`config.mk`:
```
export PLATFORM = asap7
export DESIGN_NAME = ifmap_row_streamer
export DESIGN_NICKNAME = d
export VERILOG_FILES = /design/src/rtl/ifmap_row_streamer.sv
export SDC_FILE = /design/constraint.sdc
export NUM_CORES = 1
export LEC_CHECK = 0
export BUFFER_PORTS_ARGS = -buffer_cell BUFx2_ASAP7_75t_R
export CAP_MARGIN = 20
export CORE_MARGIN = 1.5
export CORE_UTILIZATION = 50
export CORNER = WC
export DETAILED_ROUTE_END_ITERATION = 16
export PLACE_DENSITY = 0.79
export SLEW_MARGIN = 10
export SYNTH_ARGS = -nofsm -noshare
export SYNTH_HDL_FRONTEND = slang
export SYNTH_SLANG_ARGS = --single-unit
```
`constraint.sdc`:
```
# times in ps, capacitances in fF
create_clock -name clk -period 1120 [get_ports clk]
set_input_delay 336 -clock clk [delete_from_list [all_inputs] [get_ports clk]]
set_output_delay 336 -clock clk [all_outputs]
set_load 1 [all_outputs]
```
`src/rtl/ifmap_row_streamer.sv`:
```
// ifmap_row_streamer
// Reads IFMap pixels row by row from a synchronous single-port memory. It tags
// each word with first/last-of-row flags and pushes {first, last, pixel} into
// the IFMap FIFO under its ready handshake. A 2-entry queue absorbs the 1-cycle
// memory latency, which gives one word per cycle while the FIFO accepts.
// Optional feature: define IFMAP_STREAMER_ZERO_PAD_EN to add a 2-bit 'pad'
// input. Each row then gets pad zero words before and after it; these words are
// generated internally and do not read the memory.
module ifmap_row_streamer #(
  parameter int DATA_WIDTH    = 16,
  parameter int ADDR_WIDTH    = 10,
  parameter int ROW_LEN_WIDTH = 6,
  parameter int ROWS_WIDTH    = 6
) (
  input  logic                     clk,
  input  logic                     rst,
  input  logic                     start,
  input  logic [ADDR_WIDTH-1:0]    base_addr,
  input  logic [ROW_LEN_WIDTH-1:0] row_len,
  input  logic [ROW_LEN_WIDTH-1:0] row_pitch,
  input  logic [ROWS_WIDTH-1:0]    num_rows,
`ifdef IFMAP_STREAMER_ZERO_PAD_EN
  input  logic [1:0]               pad,
`endif
  output logic                     mem_ren,
  output logic [ADDR_WIDTH-1:0]    mem_addr,
  input  logic [DATA_WIDTH-1:0]    mem_rdata,
  input  logic                     buf_ready,
  output logic                     buf_wen,
  output logic [DATA_WIDTH+1:0]    buf_din,
  output logic                     busy,
  output logic                     done
);

  // Column counter is one bit wider so that row_len plus both pad runs fits.
  localparam int CW = ROW_LEN_WIDTH + 1;
  localparam int EW = DATA_WIDTH + 2;

  typedef enum logic [1:0] {
    ST_IDLE   = 2'd0,
    ST_STREAM = 2'd1,
    ST_DRAIN  = 2'd2
  } state_t;

  state_t                   state_q, state_d;
  logic [ADDR_WIDTH-1:0]    row_base_q, row_base_d;
  logic [CW-1:0]            col_q, col_d;
  logic [ROWS_WIDTH-1:0]    row_q, row_d;
  logic [ROWS_WIDTH-1:0]    rows_q, rows_d;
  logic [ROW_LEN_WIDTH-1:0] len_q, len_d;
  logic [ROW_LEN_WIDTH-1:0] pitch_q, pitch_d;
`ifdef IFMAP_STREAMER_ZERO_PAD_EN
  logic [1:0]               pad_q, pad_d;
`endif
  logic [1:0]               occ_q, occ_d;
  logic [EW-1:0]            ent0_q, ent0_d;
  logic [EW-1:0]            ent1_q, ent1_d;
  logic                     inflight_q;
  logic                     inflight_pad_q;
  logic [1:0]               inflight_tag_q;
  logic                     done_q, done_d;
  logic                     busy_q, busy_d;

  logic [CW-1:0]            pad_w_s;
  logic [CW-1:0]            total_s;
  logic [CW-1:0]            pix_idx_s;
  logic [ADDR_WIDTH-1:0]    rd_addr_s;
  logic                     is_pad_s;
  logic                     first_s;
  logic                     last_s;
  logic [1:0]               tag_s;
  logic                     last_row_s;
  logic                     pop_s;
  logic [2:0]               pending_s;
  logic                     issue_s;
  logic                     accept_s;
  logic [EW-1:0]            push_word_s;

`ifdef IFMAP_STREAMER_ZERO_PAD_EN
  assign pad_w_s = CW'(pad_q);
`else
  assign pad_w_s = {CW{1'b0}};
`endif

  // Position of the current column within the padded row, and its tag
  assign total_s    = CW'(len_q) + pad_w_s + pad_w_s;
  assign is_pad_s   = (col_q < pad_w_s) || (col_q >= (pad_w_s + CW'(len_q)));
  assign pix_idx_s  = col_q - pad_w_s;
  assign rd_addr_s  = row_base_q + ADDR_WIDTH'(pix_idx_s);
  assign first_s    = (col_q == {CW{1'b0}});
  assign last_s     = (col_q == (total_s - CW'(1'b1)));
  assign tag_s      = {first_s, last_s};
  assign last_row_s = (row_q == (rows_q - ROWS_WIDTH'(1'b1)));

  // A pop happens whenever the head is valid and the FIFO has space.
  // Slot accounting counts both queued words and the word still in flight.
  assign pop_s     = rst && (occ_q != 2'd0) && buf_ready;
  assign pending_s = {1'b0, occ_q} + {2'b00, inflight_q} - {2'b00, pop_s};
  assign issue_s   = rst && (state_q == ST_STREAM) && (pending_s < 3'd2);
  assign accept_s  = (state_q == ST_IDLE) && start && !done_q;

  // Word returned this cycle: memory data, or zero for a pad slot
  assign push_word_s = {inflight_tag_q, (inflight_pad_q ? {DATA_WIDTH{1'b0}} : mem_rdata)};

  assign mem_ren  = issue_s && !is_pad_s;
  assign mem_addr = mem_ren ? rd_addr_s : {ADDR_WIDTH{1'b0}};
  assign buf_wen  = pop_s;
  assign buf_din  = pop_s ? ent0_q : {EW{1'b0}};
  assign busy     = busy_q;
  assign done     = done_q;

  // Next state, configuration latch and row/column walk
  always_comb begin
    state_d    = state_q;
    row_base_d = row_base_q;
    col_d      = col_q;
    row_d      = row_q;
    rows_d     = rows_q;
    len_d      = len_q;
    pitch_d    = pitch_q;
`ifdef IFMAP_STREAMER_ZERO_PAD_EN
    pad_d      = pad_q;
`endif
    done_d     = 1'b0;
    case (state_q)
      ST_IDLE: begin
        if (accept_s) begin
          row_base_d = base_addr;
          col_d      = {CW{1'b0}};
          row_d      = {ROWS_WIDTH{1'b0}};
          rows_d     = num_rows;
          len_d      = row_len;
          pitch_d    = row_pitch;
`ifdef IFMAP_STREAMER_ZERO_PAD_EN
          pad_d      = pad;
`endif
          if ((row_len == {ROW_LEN_WIDTH{1'b0}}) || (num_rows == {ROWS_WIDTH{1'b0}})) begin
            state_d = ST_DRAIN;
          end else begin
            state_d = ST_STREAM;
          end
        end else begin
          state_d = ST_IDLE;
        end
      end
      ST_STREAM: begin
        if (issue_s) begin
          if (last_s) begin
            col_d      = {CW{1'b0}};
            row_base_d = row_base_q + ADDR_WIDTH'(pitch_q);
            row_d      = row_q + ROWS_WIDTH'(1'b1);
            if (last_row_s) begin
              state_d = ST_DRAIN;
            end else begin
              state_d = ST_STREAM;
            end
          end else begin
            col_d = col_q + CW'(1'b1);
          end
        end else begin
          state_d = ST_STREAM;
        end
      end
      ST_DRAIN: begin
        // Finish when the last word leaves this cycle (or nothing was queued),
        // so done lands in the cycle right after the final write.
        if (!inflight_q && ((occ_q == 2'd0) || ((occ_q == 2'd1) && pop_s))) begin
          done_d  = 1'b1;
          state_d = ST_IDLE;
        end else begin
          state_d = ST_DRAIN;
        end
      end
      default: begin
        state_d = ST_IDLE;
      end
    endcase
    busy_d = (state_d != ST_IDLE) || done_d;
  end

  // Two-entry FIFO-order queue: entry 0 is the head
  always_comb begin
    occ_d  = occ_q;
    ent0_d = ent0_q;
    ent1_d = ent1_q;
    case ({pop_s, inflight_q})
      2'b01: begin
        if (occ_q == 2'd0) begin
          ent0_d = push_word_s;
        end else begin
          ent1_d = push_word_s;
        end
        occ_d = occ_q + 2'd1;
      end
      2'b10: begin
        ent0_d = ent1_q;
        occ_d  = occ_q - 2'd1;
      end
      2'b11: begin
        if (occ_q == 2'd1) begin
          ent0_d = push_word_s;
        end else begin
          ent0_d = ent1_q;
          ent1_d = push_word_s;
        end
      end
      default: begin
        occ_d = occ_q;
      end
    endcase
  end

  // State, counters, queue and in-flight tracking; synchronous active-low reset
  always_ff @(posedge clk) begin
    if (!rst) begin
      state_q        <= ST_IDLE;
      row_base_q     <= {ADDR_WIDTH{1'b0}};
      col_q          <= {CW{1'b0}};
      row_q          <= {ROWS_WIDTH{1'b0}};
      rows_q         <= {ROWS_WIDTH{1'b0}};
      len_q          <= {ROW_LEN_WIDTH{1'b0}};
      pitch_q        <= {ROW_LEN_WIDTH{1'b0}};
`ifdef IFMAP_STREAMER_ZERO_PAD_EN
      pad_q          <= 2'b00;
`endif
      occ_q          <= 2'd0;
      ent0_q         <= {EW{1'b0}};
      ent1_q         <= {EW{1'b0}};
      inflight_q     <= 1'b0;
      inflight_pad_q <= 1'b0;
      inflight_tag_q <= 2'b00;
      done_q         <= 1'b0;
      busy_q         <= 1'b0;
    end else begin
      state_q        <= state_d;
      row_base_q     <= row_base_d;
      col_q          <= col_d;
      row_q          <= row_d;
      rows_q         <= rows_d;
      len_q          <= len_d;
      pitch_q        <= pitch_d;
`ifdef IFMAP_STREAMER_ZERO_PAD_EN
      pad_q          <= pad_d;
`endif
      occ_q          <= occ_d;
      ent0_q         <= ent0_d;
      ent1_q         <= ent1_d;
      inflight_q     <= issue_s;
      inflight_pad_q <= is_pad_s;
      inflight_tag_q <= tag_s;
      done_q         <= done_d;
      busy_q         <= busy_d;
    end
  end

endmodule

```
**Word-level counts from Yosys, hierarchy flattened**

Cells that the tools add are included.

- Bits in writable memories: 0
- Memories: 0
- ROM bits: 0
- Output and inout bits: 32
- Latch bits: 0
- Logic and storage cells: 105
- Register bits: 87
- Bits of input ports: 48

- Multiply operators: 0
- Equal/unequal tests: 14
- Reductions and logical operators: 32
- $add $sub $neg: 10
- Bitwise gates (word level): 0
- Divide/modulo/power cells: 0
- Order comparisons: 3
- Shift-type cells: 0
- Mux-type cells: 31

Operators with widths:

| operator | count |
|---|---|
| $mux W18 | 5 |
| $pmux W18 S3 | 1 |
| $mux W10 | 4 |
| $pmux W18 S2 | 1 |
| $mux W7 | 3 |
| $pmux W10 S2 | 1 |
| $mux W6 | 3 |
| $mux W16 | 1 |
| $pmux W7 S2 | 1 |
| $logic_not A6 Y1 | 2 |
| $mux W2 | 6 |
| $ne A2 B2 Y1 const B | 6 |
| $pmux W6 S2 | 1 |
| $add A10 B6 Y10 | 1 |
| $add A10 B7 Y10 | 1 |
| $reduce_bool A2 Y1 | 5 |
| $logic_and A1 B1 Y1 | 9 |
| $add A7 B1 Y7 const B | 1 |
| $eq A7 B7 Y1 | 1 |
| $ge A7 B6 Y1 | 1 |
| $logic_not A7 Y1 | 1 |
| $lt A7 B1 Y1 const B | 1 |
| $sub A6 B1 Y7 const B | 1 |
| $add A6 B1 Y6 const B | 1 |
| 19 further kinds | 32 |

**Depth between registers and ports, before layout**

Gate-level depths: netlist of the first run.

- Word-level depth: 10
- Mapped depth: 13
- Mapped depth without buffers: 12

**Worst setup path after synthesis of the first run**

OpenSTA, ideal clock, no wires.

- Path kind: reg2out
- Start point: register col_q[0]
- End point: output port mem_addr[9]
- Cell stages (with the launch flop): 14
- Setup slack: 157.7 ps
- Required time: 784.0 ps
- Arrival time: 626.3 ps
- Path buffers: 1
- Path through: DFFHQNx1 -> BUFx2 -> OR2x2 -> FAx1 -> INVx1 -> MAJx2 -> MAJx2 -> MAJx2 -> MAJx2 -> FAx1 -> INVx1 -> OR3x1 -> XNOR2x2 -> AND3x1

- Cells in the longest elaborated chain, start to end: 5
- Elaborated cells on any way between the ends: 7
- Classes of those cells: add/sub: 1; order compare: 2; mux: 1; reduce/logical: 3

Ends and longest elaborated chain:

| element | RTL line | source |
|---|---|---|
| start, declared | 47 | `logic [CW-1:0] col_q, col_d;` |
| start signal, assigned | 218 | `col_q <= {CW{1'b0}};` |
| start signal, assigned | 237 | `col_q <= col_d;` |
| $lt A7 B1 Y1 or $ge A7 B6 Y1 (tied branches) | 87 | `assign is_pad_s = (col_q < pad_w_s) \|\| (col_q >= (pad_w_s + CW'(len_q)));` |
| $logic_or A1 B1 Y1 | 87 |  |
| $logic_not A1 Y1 | 105 | `assign mem_ren = issue_s && !is_pad_s;` |
| $logic_and A1 B1 Y1 | 105 |  |
| $mux W10 (*) | 106 | `assign mem_addr = mem_ren ? rd_addr_s : {ADDR_WIDTH{1'b0}};` |
| end, declared | 26 | `output logic [ADDR_WIDTH-1:0] mem_addr,` |

Mark *: on every way between the ends. The rest lies on a longest branch, timed or not.

**Worst setup path after layout of the first run**

- Start point: register row_base_q[0]
- End point: output port mem_addr[9]

- Cells in the longest elaborated chain, start to end: 2

Ends and longest elaborated chain:

| element | RTL line | source |
|---|---|---|
| start, declared | 46 | `logic [ADDR_WIDTH-1:0] row_base_q, row_base_d;` |
| start signal, assigned | 217 | `row_base_q <= {ADDR_WIDTH{1'b0}};` |
| start signal, assigned | 236 | `row_base_q <= row_base_d;` |
| $add A10 B7 Y10 | 89 | `assign rd_addr_s = row_base_q + ADDR_WIDTH'(pix_idx_s);` |
| $mux W10 | 106 |  |

Every way passes these cells.

==> results.toml, run 1 <==
[global_route]
grt_pass1_vias = 5096
globalRouteOverflowTotal = 0
grtUsageTotal = 0.0734
grt_max_degree = 42
grt_pass1_wl_um = 2380

[logic_synthesis]
synth_simple_gate_area_frac = 0.225
synth_area_um2 = 79.5
syn_nets = 704
ys_warn_count = 1
synth_area_leaders = "DFFHQNx1 (32%), OA211x2 (8.9%), BUFx2 (8.4%)"
synth.avg_cell_area_um2 = 0.122
ys_seq_elements = 87
synthXorXnorAreaFrac = 0.0689
synth-async-reset-ratio = 0
synth_cells = 652
synth_top_area_frac = 0.319
synth_compound_gate_area_share = 0.233
synth_cell_types = 36
synth_comb_area_leader = "compound AO/OA/AOI/OAI gates"
yosysTopAreaCell = "DFFHQNx1"
ys.flop_type = "DFFHQNx1"
ys_seq_area_frac = 0.319
synth_fa_ha_area_frac = 0.0251

[cells_and_area]
drive_gt1_frac = 0.414
antennaDiodeCount = 0
fin_nets = 702
area_growth_pct = 3.91
fill_cells = 814
fin_area_um2 = 82.6

[critical_path]
crit_type = "flop to primary output"
worstPathMaxFanout = 3
critical_path_arrival_ps = 753
worst_setup_path_start_kind = "flop"
cp-end-kind = "primary output"
critPathRequiredTime_ps = 784

[timing]
hold_violations = 0
rsz0062_at_grt = "false"
maxSlewViolCount = 0
finClkSkew_ps = 6.39
setup_viol = 0
tightest_slew_ps = 277
layout_min_cycle_time_ps = 1089
relSlewSlack = 0.133
fmax_mhz = 919
tns_ps = 0
finalCritPeriodShare = 0.972

[clock_tree]
cts_buffer_depth = 2
cts_sinks = 87
htreeDepth = 3
numCtsBuffers = 9
root_buffer = "BUFx4"
postCtsHoldBufs = 0
cts_tree = "done"
worstSkewPairLatency_ps = 95
clk_pin_slew_ps = 40

[min_path]
hold_path.class = "flop to flop"

[route]
drtAntennaViolNets = 0
vias = 5558
routedWlPerCell_um = 2.01
drc = 0
first_pass_iters = 4
drtIter0Drc = 166
vias_per_cell = 7.44
routed_wl_um = 1500

[status]
status = "finished, final reports clean"

[power_and_ir_drop]
ir_worst_vdd_v = 0.000808
power_density_nw_per_um2 = 2320
total_leakage_power_uw = 1.01

[placement]
hpwl_um = 1100
routabilityCongestion = 0.539
post_dp_cell_area_um2 = 80.7
io_buffers = 79

[floorplanning]
core_area_um2 = 156
die_y_um = 15.6
fp.dieArea_um2 = 244
ios = 80
rows = 46
start_util = 0.509
die_w_um = 15.6

[job]
max-cap-violations = 0
## critical path: stages (launching register included)
cell	delay, ps
DFFHQNx1	94
OR2x2	46
FAx1	50
INVx1	29
MAJx2	47
MAJx2	47
MAJx2	45
MAJx2	46
FAx1	48
INVx1	35
OR3x1	56
XNOR2x2	47
AND3x1	37
BUFx2	31
## registers in the layout (all words and copies together) (netlist names), 2 cells and up
register,flops
col_q,7
ent0_q,18
ent1_q,18
occ_q,2
inflight_tag_q,2
pitch_q,6
rows_q,6
state_q,2
row_base_q,10
row_q,6
len_q,6
## path summary, 6_finish.rpt
kind | end | cells after the start | start | slack [ps]
worst max register to register | row_base_q[7]$_SDFFE_PN0P_ | 8 | col_q[1]$_SDFFE_PN0P_ | 529
worst max-delay path | mem_addr[9] | 13 | row_base_q[0]$_SDFFE_PN0P_ | 31
worst min register to register | row_base_q[9]$_SDFFE_PN0P_ | 2 | row_base_q[9]$_SDFFE_PN0P_ | 98
worst min-delay path | row_base_q[9]$_SDFFE_PN0P_ | 2 | row_base_q[9]$_SDFFE_PN0P_ | 98
## through the flow
step                       util  hold WS, ps  worst slack [ps]  power [uW]  instances
after floorplan               -         94.5               158         149        652
after global placement    0.517         96.4               124         150        728
after detailed placement  0.517         98.0               120         152        728
after CTS                 0.527         98.2              8.12         192        744
after global routing      0.529          105              6.56         198        747
final                     0.529         98.0              31.3         192        747
## cell type report
cell class                 instances  area (um^2)  area share
timing repair buffer              90         6.58      0.0796
inverter                          56         2.45      0.0296
clock inverter                     4        0.321     0.00388
multi-input combinational        406         43.9       0.531
tap                               92         2.68      0.0325
clock buffer                      12         1.36      0.0164
sequential                        87         25.4       0.307
## timing repair
action                                  4_1_cts  5_1_grt
gates resized for setup                       0        1
setup buffers                                 0        3
endpoints found under the setup margin        0        1
## cell families after synthesis
kind of cell / after synthesis
XOR/XNOR: 34
adder cells (fa/ha/maj): 13
flip-flops: 87
AND/OR/NAND/NOR: 195
AO/OA/AOI/OAI: 164
buffers and inverters: 159
## routing by layer
| metal | up-vias | global-route usage | routed length (um) |
|---|---|---|---|
| M2 | 3038 | 0.161 | 572 |
| M7 | - | 0 | 0 |
| M3 | 288 | 0.152 | 755 |
| M1 | 2183 | - | - |
| M4 | 49 | 0.0226 | 124 |
| M6 | 0 | 0 | 0 |
| M5 | 0 | 0.0204 | 50 |
## where the power goes
| part | total, uW | switching, uW | internal, uW |
|---|---|---|---|
| sequential | 90.7 | 7.63 | 82.8 |
| clock | 42.8 | 24.6 | 18.1 |
| combinational | 58.4 | 26.9 | 30.7 |
| total | 192 | 59.2 | 132 |
## placed cells by master (no fill, tap or decap), types with 3 or more instances in the layout
master and n:
OAI21x1 7, INVx1 56, AND4x1 14, NOR3x1 4, NAND2x1 42, OR4x1 7
AOI211x1 8, FAx1 4, OA21x2 15, AO21x1 48, MAJx2 9, AND5x1 4
XOR2x2 8, AO22x1 3, AND3x1 42, OR3x1 16, NOR2x1 27, AO32x1 6
BUFx2 89, OA222x2 3, DFFHQNx1 86, OA211x2 61, XNOR2x2 24, OR2x2 18
AND2x2 17, BUFx4 9, AOI21x1 7, INVx3 3
## cells in the mapped netlist, types with 9 or more instances
cell / n
AND3x1: 42
DFFHQNx1: 87
OR3x1: 16
NOR2x1: 27
AO21x1: 48
OA211x2: 61
AND4x1: 14
OA21x2: 15
AND2x2: 17
BUFx2: 92
XNOR2x2: 24
OR2x2: 18
INVx1: 56
NAND2x1: 42
MAJx2: 9
Note: power is estimated with default switching activity, not from simulation.
==> run 2, diff against run 1 <==
--- a/config.mk
+++ b/config.mk
@@ -11,6 +11,7 @@
 export CORE_UTILIZATION = 50
 export CORNER = WC
 export DETAILED_ROUTE_END_ITERATION = 16
+export GPL_TIMING_DRIVEN = 0
 export PLACE_DENSITY = 0.79
 export SLEW_MARGIN = 10
 export SYNTH_ARGS = -nofsm -noshare
==> run 2 against run 1 <==
Against the previous run:
- power is 11% higher
- largest cell class unchanged
- via count is 7.8% higher
- sequential share of layout area is 2.9 points lower
- critical path depth is 1 higher
- clock-buffer cell count stayed put
- non-clock buffer count is 103 higher
- combinational power is 17% higher
- worst setup slack worse by 17 ps
- design area is 10% higher
- clock skew is 0.76 ps higher
- global-route usage is 0.83 points higher
- final cell count is 14% higher
==> results.toml, run 2 (synthesis results as in run 1) <==
[timing]
relSlewSlack = 0.510
setup_viol = 0
tns_ps = 0
fmax_mhz = 905
layout_min_cycle_time_ps = 1105
rsz0062_at_grt = "true"
tightest_slew_ps = 157
finalCritPeriodShare = 0.987
setup_slack_ps = 14.5
maxSlewViolCount = 0
hold_violations = 0
finClkSkew_ps = 7.15

[critical_path]
worstPathMaxFanout = 6
cp-end-kind = "primary output"
critPathRequiredTime_ps = 784
crit_type = "flop to primary output"
worst_setup_path_start_kind = "flop"
critical_path_arrival_ps = 769

[cells_and_area]
multi_input_area_um2 = 43.9
area_growth_pct = 14.6
final_cell_mix = "BUFx2 (180), DFFHQNx1 (86), OA211x2 (61)"
antennaDiodeCount = 0
regArea_um2 = 25.4
fill_cells = 778
final_common_cell = "BUFx2"
top_regs = "ent0_q x18, ent1_q x18, row_base_q x10"
drive_gt1_frac = 0.493
fin_nets = 805

[floorplanning]
die_w_um = 15.6
fp.dieArea_um2 = 244
start_util = 0.509
rows = 46
die_y_um = 15.6
ios = 80
core_area_um2 = 156

[route]
wl_m3_um = 827
first_pass_iters = 4
wl_m4_um = 172
wl_m2_um = 593
drtAntennaViolNets = 0
routedWlPerCell_um = 1.95
drc = 0
vias = 5991
vias_per_cell = 7.05
drtIter0Drc = 157
routed_wl_um = 1660

[power_and_ir_drop]
total_leakage_power_uw = 1.20
power_density_nw_per_um2 = 2340
ir_worst_vdd_v = 0.00100

[clock_tree]
htreeDepth = 3
clk_pin_slew_ps = 41
cts_buffer_depth = 2
root_buffer = "BUFx4"
cts_tree = "done"
worstSkewPairLatency_ps = 96
numCtsBuffers = 9
cts_sinks = 87

[placement]
dp_slack_ps = 95.9
routabilityCongestion = 0.558
io_buffers = 79
hpwl_um = 1290

[global_route]
globalRouteOverflowTotal = 0
grt_pass1_vias = 5611
grtUsageTotal = 0.0817
grt_max_degree = 16
grt_pass1_wl_um = 2620

[job]
max-cap-violations = 0

[min_path]
hold_path.class = "flop to flop"

[status]
status = "finished, final reports clean"
==> run 2: cell types whose count changed in the layout (fill, tap and decap cells not counted), sizes merged <==
| cell | change |
|---|---|
| BUF | +103 |
==> run 2: final timing paths <==
path                              start  slack [ps]  cells after the start                    endpoint
max               col_q[0]$_SDFFE_PN0P_          15                     14                 mem_addr[9]
min          row_base_q[9]$_SDFFE_PN0P_         104                      2  row_base_q[9]$_SDFFE_PN0P_
max reg2reg  row_base_q[1]$_SDFFE_PN0P_         545                     10  row_base_q[6]$_SDFFE_PN0P_
min reg2reg  row_base_q[9]$_SDFFE_PN0P_         104                      2  row_base_q[9]$_SDFFE_PN0P_
==> run 2: worst max-delay path: stages (launching register included) <==
cell and delay [ps]:
DFFHQNx1 86, BUFx6f 35, OR2x2 38, FAx1 51, INVx1 29, MAJx2 47
MAJx2 47, MAJx2 45, MAJx2 45, FAx1 49, INVx1 33, OR3x1 54
XNOR2x2 46, AND3x1 38, BUFx3 28
==> run 2: report_power, final <==
group	switching, uW	internal [uW]	total, uW
clock	26.5	28.2	54.8
sequential	6.59	82.7	89.6
combinational	30.7	37.0	68.6
==> run 2: timing repair <==
item | 4_1_cts | 5_1_grt
endpoints found under the hold margin | 0 | 0
setup endpoints to repair | 1 | 1
pin swaps | 0 | 1
resized for setup | 1 | 4
hold buffers | 0 | 0
setup buffers | 2 | 9
gates cloned | 0 | 0
==> run 2: layout make-up <==
cell class,instances,area share
Inverter,56,0.0269
Multi-Input combinational cell,406,0.481
Buffer,103,0.0869
Timing Repair Buffer,90,0.0721
Tap cell,92,0.0294
Clock inverter,4,0.00400
Clock buffer,12,0.0210
Sequential cell,87,0.279
==> run 2: metrics by stage <==
step	std cells	util	total power [uW]	hold slack, ps	area, um^2
after floorplan	652	-	149	94.5	79.5
after detailed placement	823	0.563	160	101	88.0
after global placement	823	0.563	158	97.1	88.0
after global routing	850	0.583	219	106	91.1
final	850	0.583	213	104	91.1
after CTS	841	0.578	212	101	90.4
==> run 2: per-layer routing <==
layer / share of wire / GRT usage / up-vias
M1: - / - / 2389
M2: 0.36 / 0.175 / 3156
M3: 0.50 / 0.171 / 381
M4: 0.10 / 0.0208 / 63
M5: 0.040 / 0.0292 / 2
M6: 0 / 0 / 0
M7: 0 / 0 / -
==> run 3, diff against run 2 <==
--- a/config.mk
+++ b/config.mk
@@ -7,12 +7,14 @@
 export LEC_CHECK = 0
 export BUFFER_PORTS_ARGS = -buffer_cell BUFx2_ASAP7_75t_R
 export CAP_MARGIN = 20
+export CELL_PAD_IN_SITES_DETAIL_PLACEMENT = 1
+export CELL_PAD_IN_SITES_GLOBAL_PLACEMENT = 2
 export CORE_MARGIN = 1.5
-export CORE_UTILIZATION = 50
+export CORE_UTILIZATION = 38
 export CORNER = WC
 export DETAILED_ROUTE_END_ITERATION = 16
 export GPL_TIMING_DRIVEN = 0
-export PLACE_DENSITY = 0.79
+export PLACE_DENSITY = 0.9
 export SLEW_MARGIN = 10
 export SYNTH_ARGS = -nofsm -noshare
 export SYNTH_HDL_FRONTEND = slang
==> run 3 against run 2 <==
Against the previous run:
- global-route usage is 0.79 points lower
- power fell by 2.2%
- maximum frequency up 0.75%
- utilization is 14 points lower
- clock power decreased by 9.3%
- critical path depth stayed put
- flip-flop and latch count is the same
- clock skew fell by 1.1 ps
- largest power group unchanged
==> results.toml, run 3 (synthesis results as in run 1) <==
[power_and_ir_drop]
power_density_nw_per_um2 = 2280
total_power_uw = 208
pwr-share-seq = 0.430
power.share.switching = 0.303
ir_worst_vdd_v = 0.000766
switching_power_uw = 63.0
total_leakage_power_uw = 1.20
pwr-share-clk = 0.239
combPwrFrac = 0.331
p_int_uw = 144

[clock_tree]
cts_buffer_depth = 2
cts_tree = "done"
worstSkewPairLatency_ps = 96
root_buffer = "BUFx4"
htreeDepth = 3
numCtsBuffers = 9
postCtsHoldBufs = 0
clk_pin_slew_ps = 41
cts_sinks = 87

[route]
top_layer_used = "M5"
drtAntennaViolNets = 0
first_pass_iters = 4
wl_m2_um = 753
drtIter0Drc = 94
routed_wl_um = 1850
vias_per_cell = 6.87
wl_m3_um = 939
routedWlPerCell_um = 2.14
wl_m4_um = 128
drc = 0
vias = 5940

[placement]
dp.cells = 837
io_buffers = 79
routabilityCongestion = 0.552
hpwl_um = 1440

[floorplanning]
core_area_um2 = 206
start_util = 0.385
fp.dieArea_um2 = 305
die_y_um = 17.5
die_w_um = 17.5
ios = 80
rows = 53

[critical_path]
critPathMostFrequentCell = "MAJx2"
critical_path_arrival_ps = 761
cp-end-kind = "primary output"
critPathRequiredTime_ps = 784
rr_worst_depth = 10
crit_buf_inv = 4
slowest_delay_ps = 86
rrSetupSlack_ps = 535
slowest_stage = "DFFHQNx1"
worstPathCellList = "BUFx6f > OR2x2 > FAx1 > INVx1 > MAJx2 > MAJx2 > MAJx2 > MAJx2 > FAx1 > INVx1 > OR3x1 > XNOR2x2 > AND3x1 > BUFx3"
cp_top_family = "adder cells"
worstPathMaxFanout = 8
crit_type = "flop to primary output"
reg2reg_from = "row_base_q[1]$_SDFFE_PN0P_"
worst_setup_path_start_kind = "flop"
r2r-end = "row_base_q[6]$_SDFFE_PN0P_"

[timing]
relSlewSlack = 0.552
finalCritPeriodShare = 0.980
tightest_slew_ps = 143
rsz0062_at_grt = "true"
hold_violations = 0
fmax_mhz = 911
maxSlewViolCount = 0
layout_min_cycle_time_ps = 1097
setup_viol = 0
finClkSkew_ps = 6.01

[job]
max-cap-violations = 0

[min_path]
min-delay-start = "row_base_q[9]$_SDFFE_PN0P_"
hold_path.class = "flop to flop"
min_to = "row_base_q[9]$_SDFFE_PN0P_"
min_path_cells = 2

[cells_and_area]
fin_nets = 806
area_growth_pct = 14.9
final_util = 0.443
antennaDiodeCount = 0
drive_gt1_frac = 0.494
regArea_um2 = 25.4
finalNonFillerCells = 865
final_common_cell = "BUFx2"
final_cell_mix = "BUFx2 (182), DFFHQNx1 (86), OA211x2 (61)"
fill_cells = 1416
top_regs = "ent0_q x18, ent1_q x18, row_base_q x10"
multi_input_area_um2 = 43.9

[global_route]
grt_pass1_vias = 5792
globalRouteOverflowTotal = 0
grt_pass1_wl_um = 2910
grt_max_degree = 15
grtUsageTotal = 0.0738

[status]
status = "finished, final reports clean"
## run 3: cell count changes in the layout (fill, tap and decap cells not counted), sizes merged
cell,previous run,this run
INV,60,59
BUF,205,207
## run 3: timing repair
action,CTS,global route
hold endpoints to repair,0,0
gates cloned,0,0
pin swaps,0,1
resized for setup,1,4
endpoints found under the setup margin,1,1
setup buffers,2,10
## run 3: layer usage
metal | global-route usage | up-vias
M1 | - | 2392
M2 | 0.161 | 3265
M3 | 0.158 | 248
M4 | 0.0250 | 35
M5 | 0.0116 | 0
M6 | 0 | 0
M7 | 0 | -
## run 3: power by group through the flow
stage               Combinational, uW  Sequential (uW)  Clock [uW]
floorplan                        57.3             91.7           0
global placement                 66.6             92.5           0
detailed placement               67.7             92.7           0
CTS                              68.0             89.7        50.4
global route                     72.3             90.1        52.6
finish                           69.0             89.6        49.7
## run 3: tightest hold or removal path: cells and delay by family (launching register included)
family             cells  cell delay [ps]
DFF                    1               82
AOI/OAI and AO/OA      2               41
## run 3: worst max path at each step
stage	start	to	slack (ps)	cells past startpoint
6_report	col_q[0]$_SDFFE_PN0P_	mem_addr[9]	23	14
5_1_grt	col_q[0]$_SDFFE_PN0P_	mem_addr[9]	-9	14
4_1_cts	col_q[0]$_SDFFE_PN0P_	mem_addr[9]	6	14
3_5_place_dp	col_q[0]$_SDFFE_PN0P_	mem_addr[9]	89	14
3_3_place_gp	col_q[0]$_SDFFE_PN0P_	mem_addr[9]	89	14
2_1_floorplan	col_q[0]$_SDFFE_PN0P_	mem_addr[9]	158	13
## run 3: final cells by class
| class | instances | share of cell area |
|---|---|---|
| clock buffer | 13 | 0.0192 |
| clock inverter | 3 | 0.00271 |
| timing repair buffer | 91 | 0.0728 |
| multi-input combinational | 406 | 0.480 |
| tap | 106 | 0.0338 |
| buffer | 103 | 0.0867 |
| inverter | 56 | 0.0268 |
| sequential | 87 | 0.278 |
## run 3: stage by stage
stage	hold WS, ps	setup slack (ps)	area [um^2]	setup TNS [ps]
2_1_floorplan	94.5	158	79.5	0
3_3_place_gp	96.6	88.9	88.4	0
3_5_place_dp	98.3	88.9	88.4	0
4_1_cts	99.6	5.65	90.5	0
5_1_grt	106	-9.26	91.3	-9.26
6_report	99.0	22.8	91.3	0
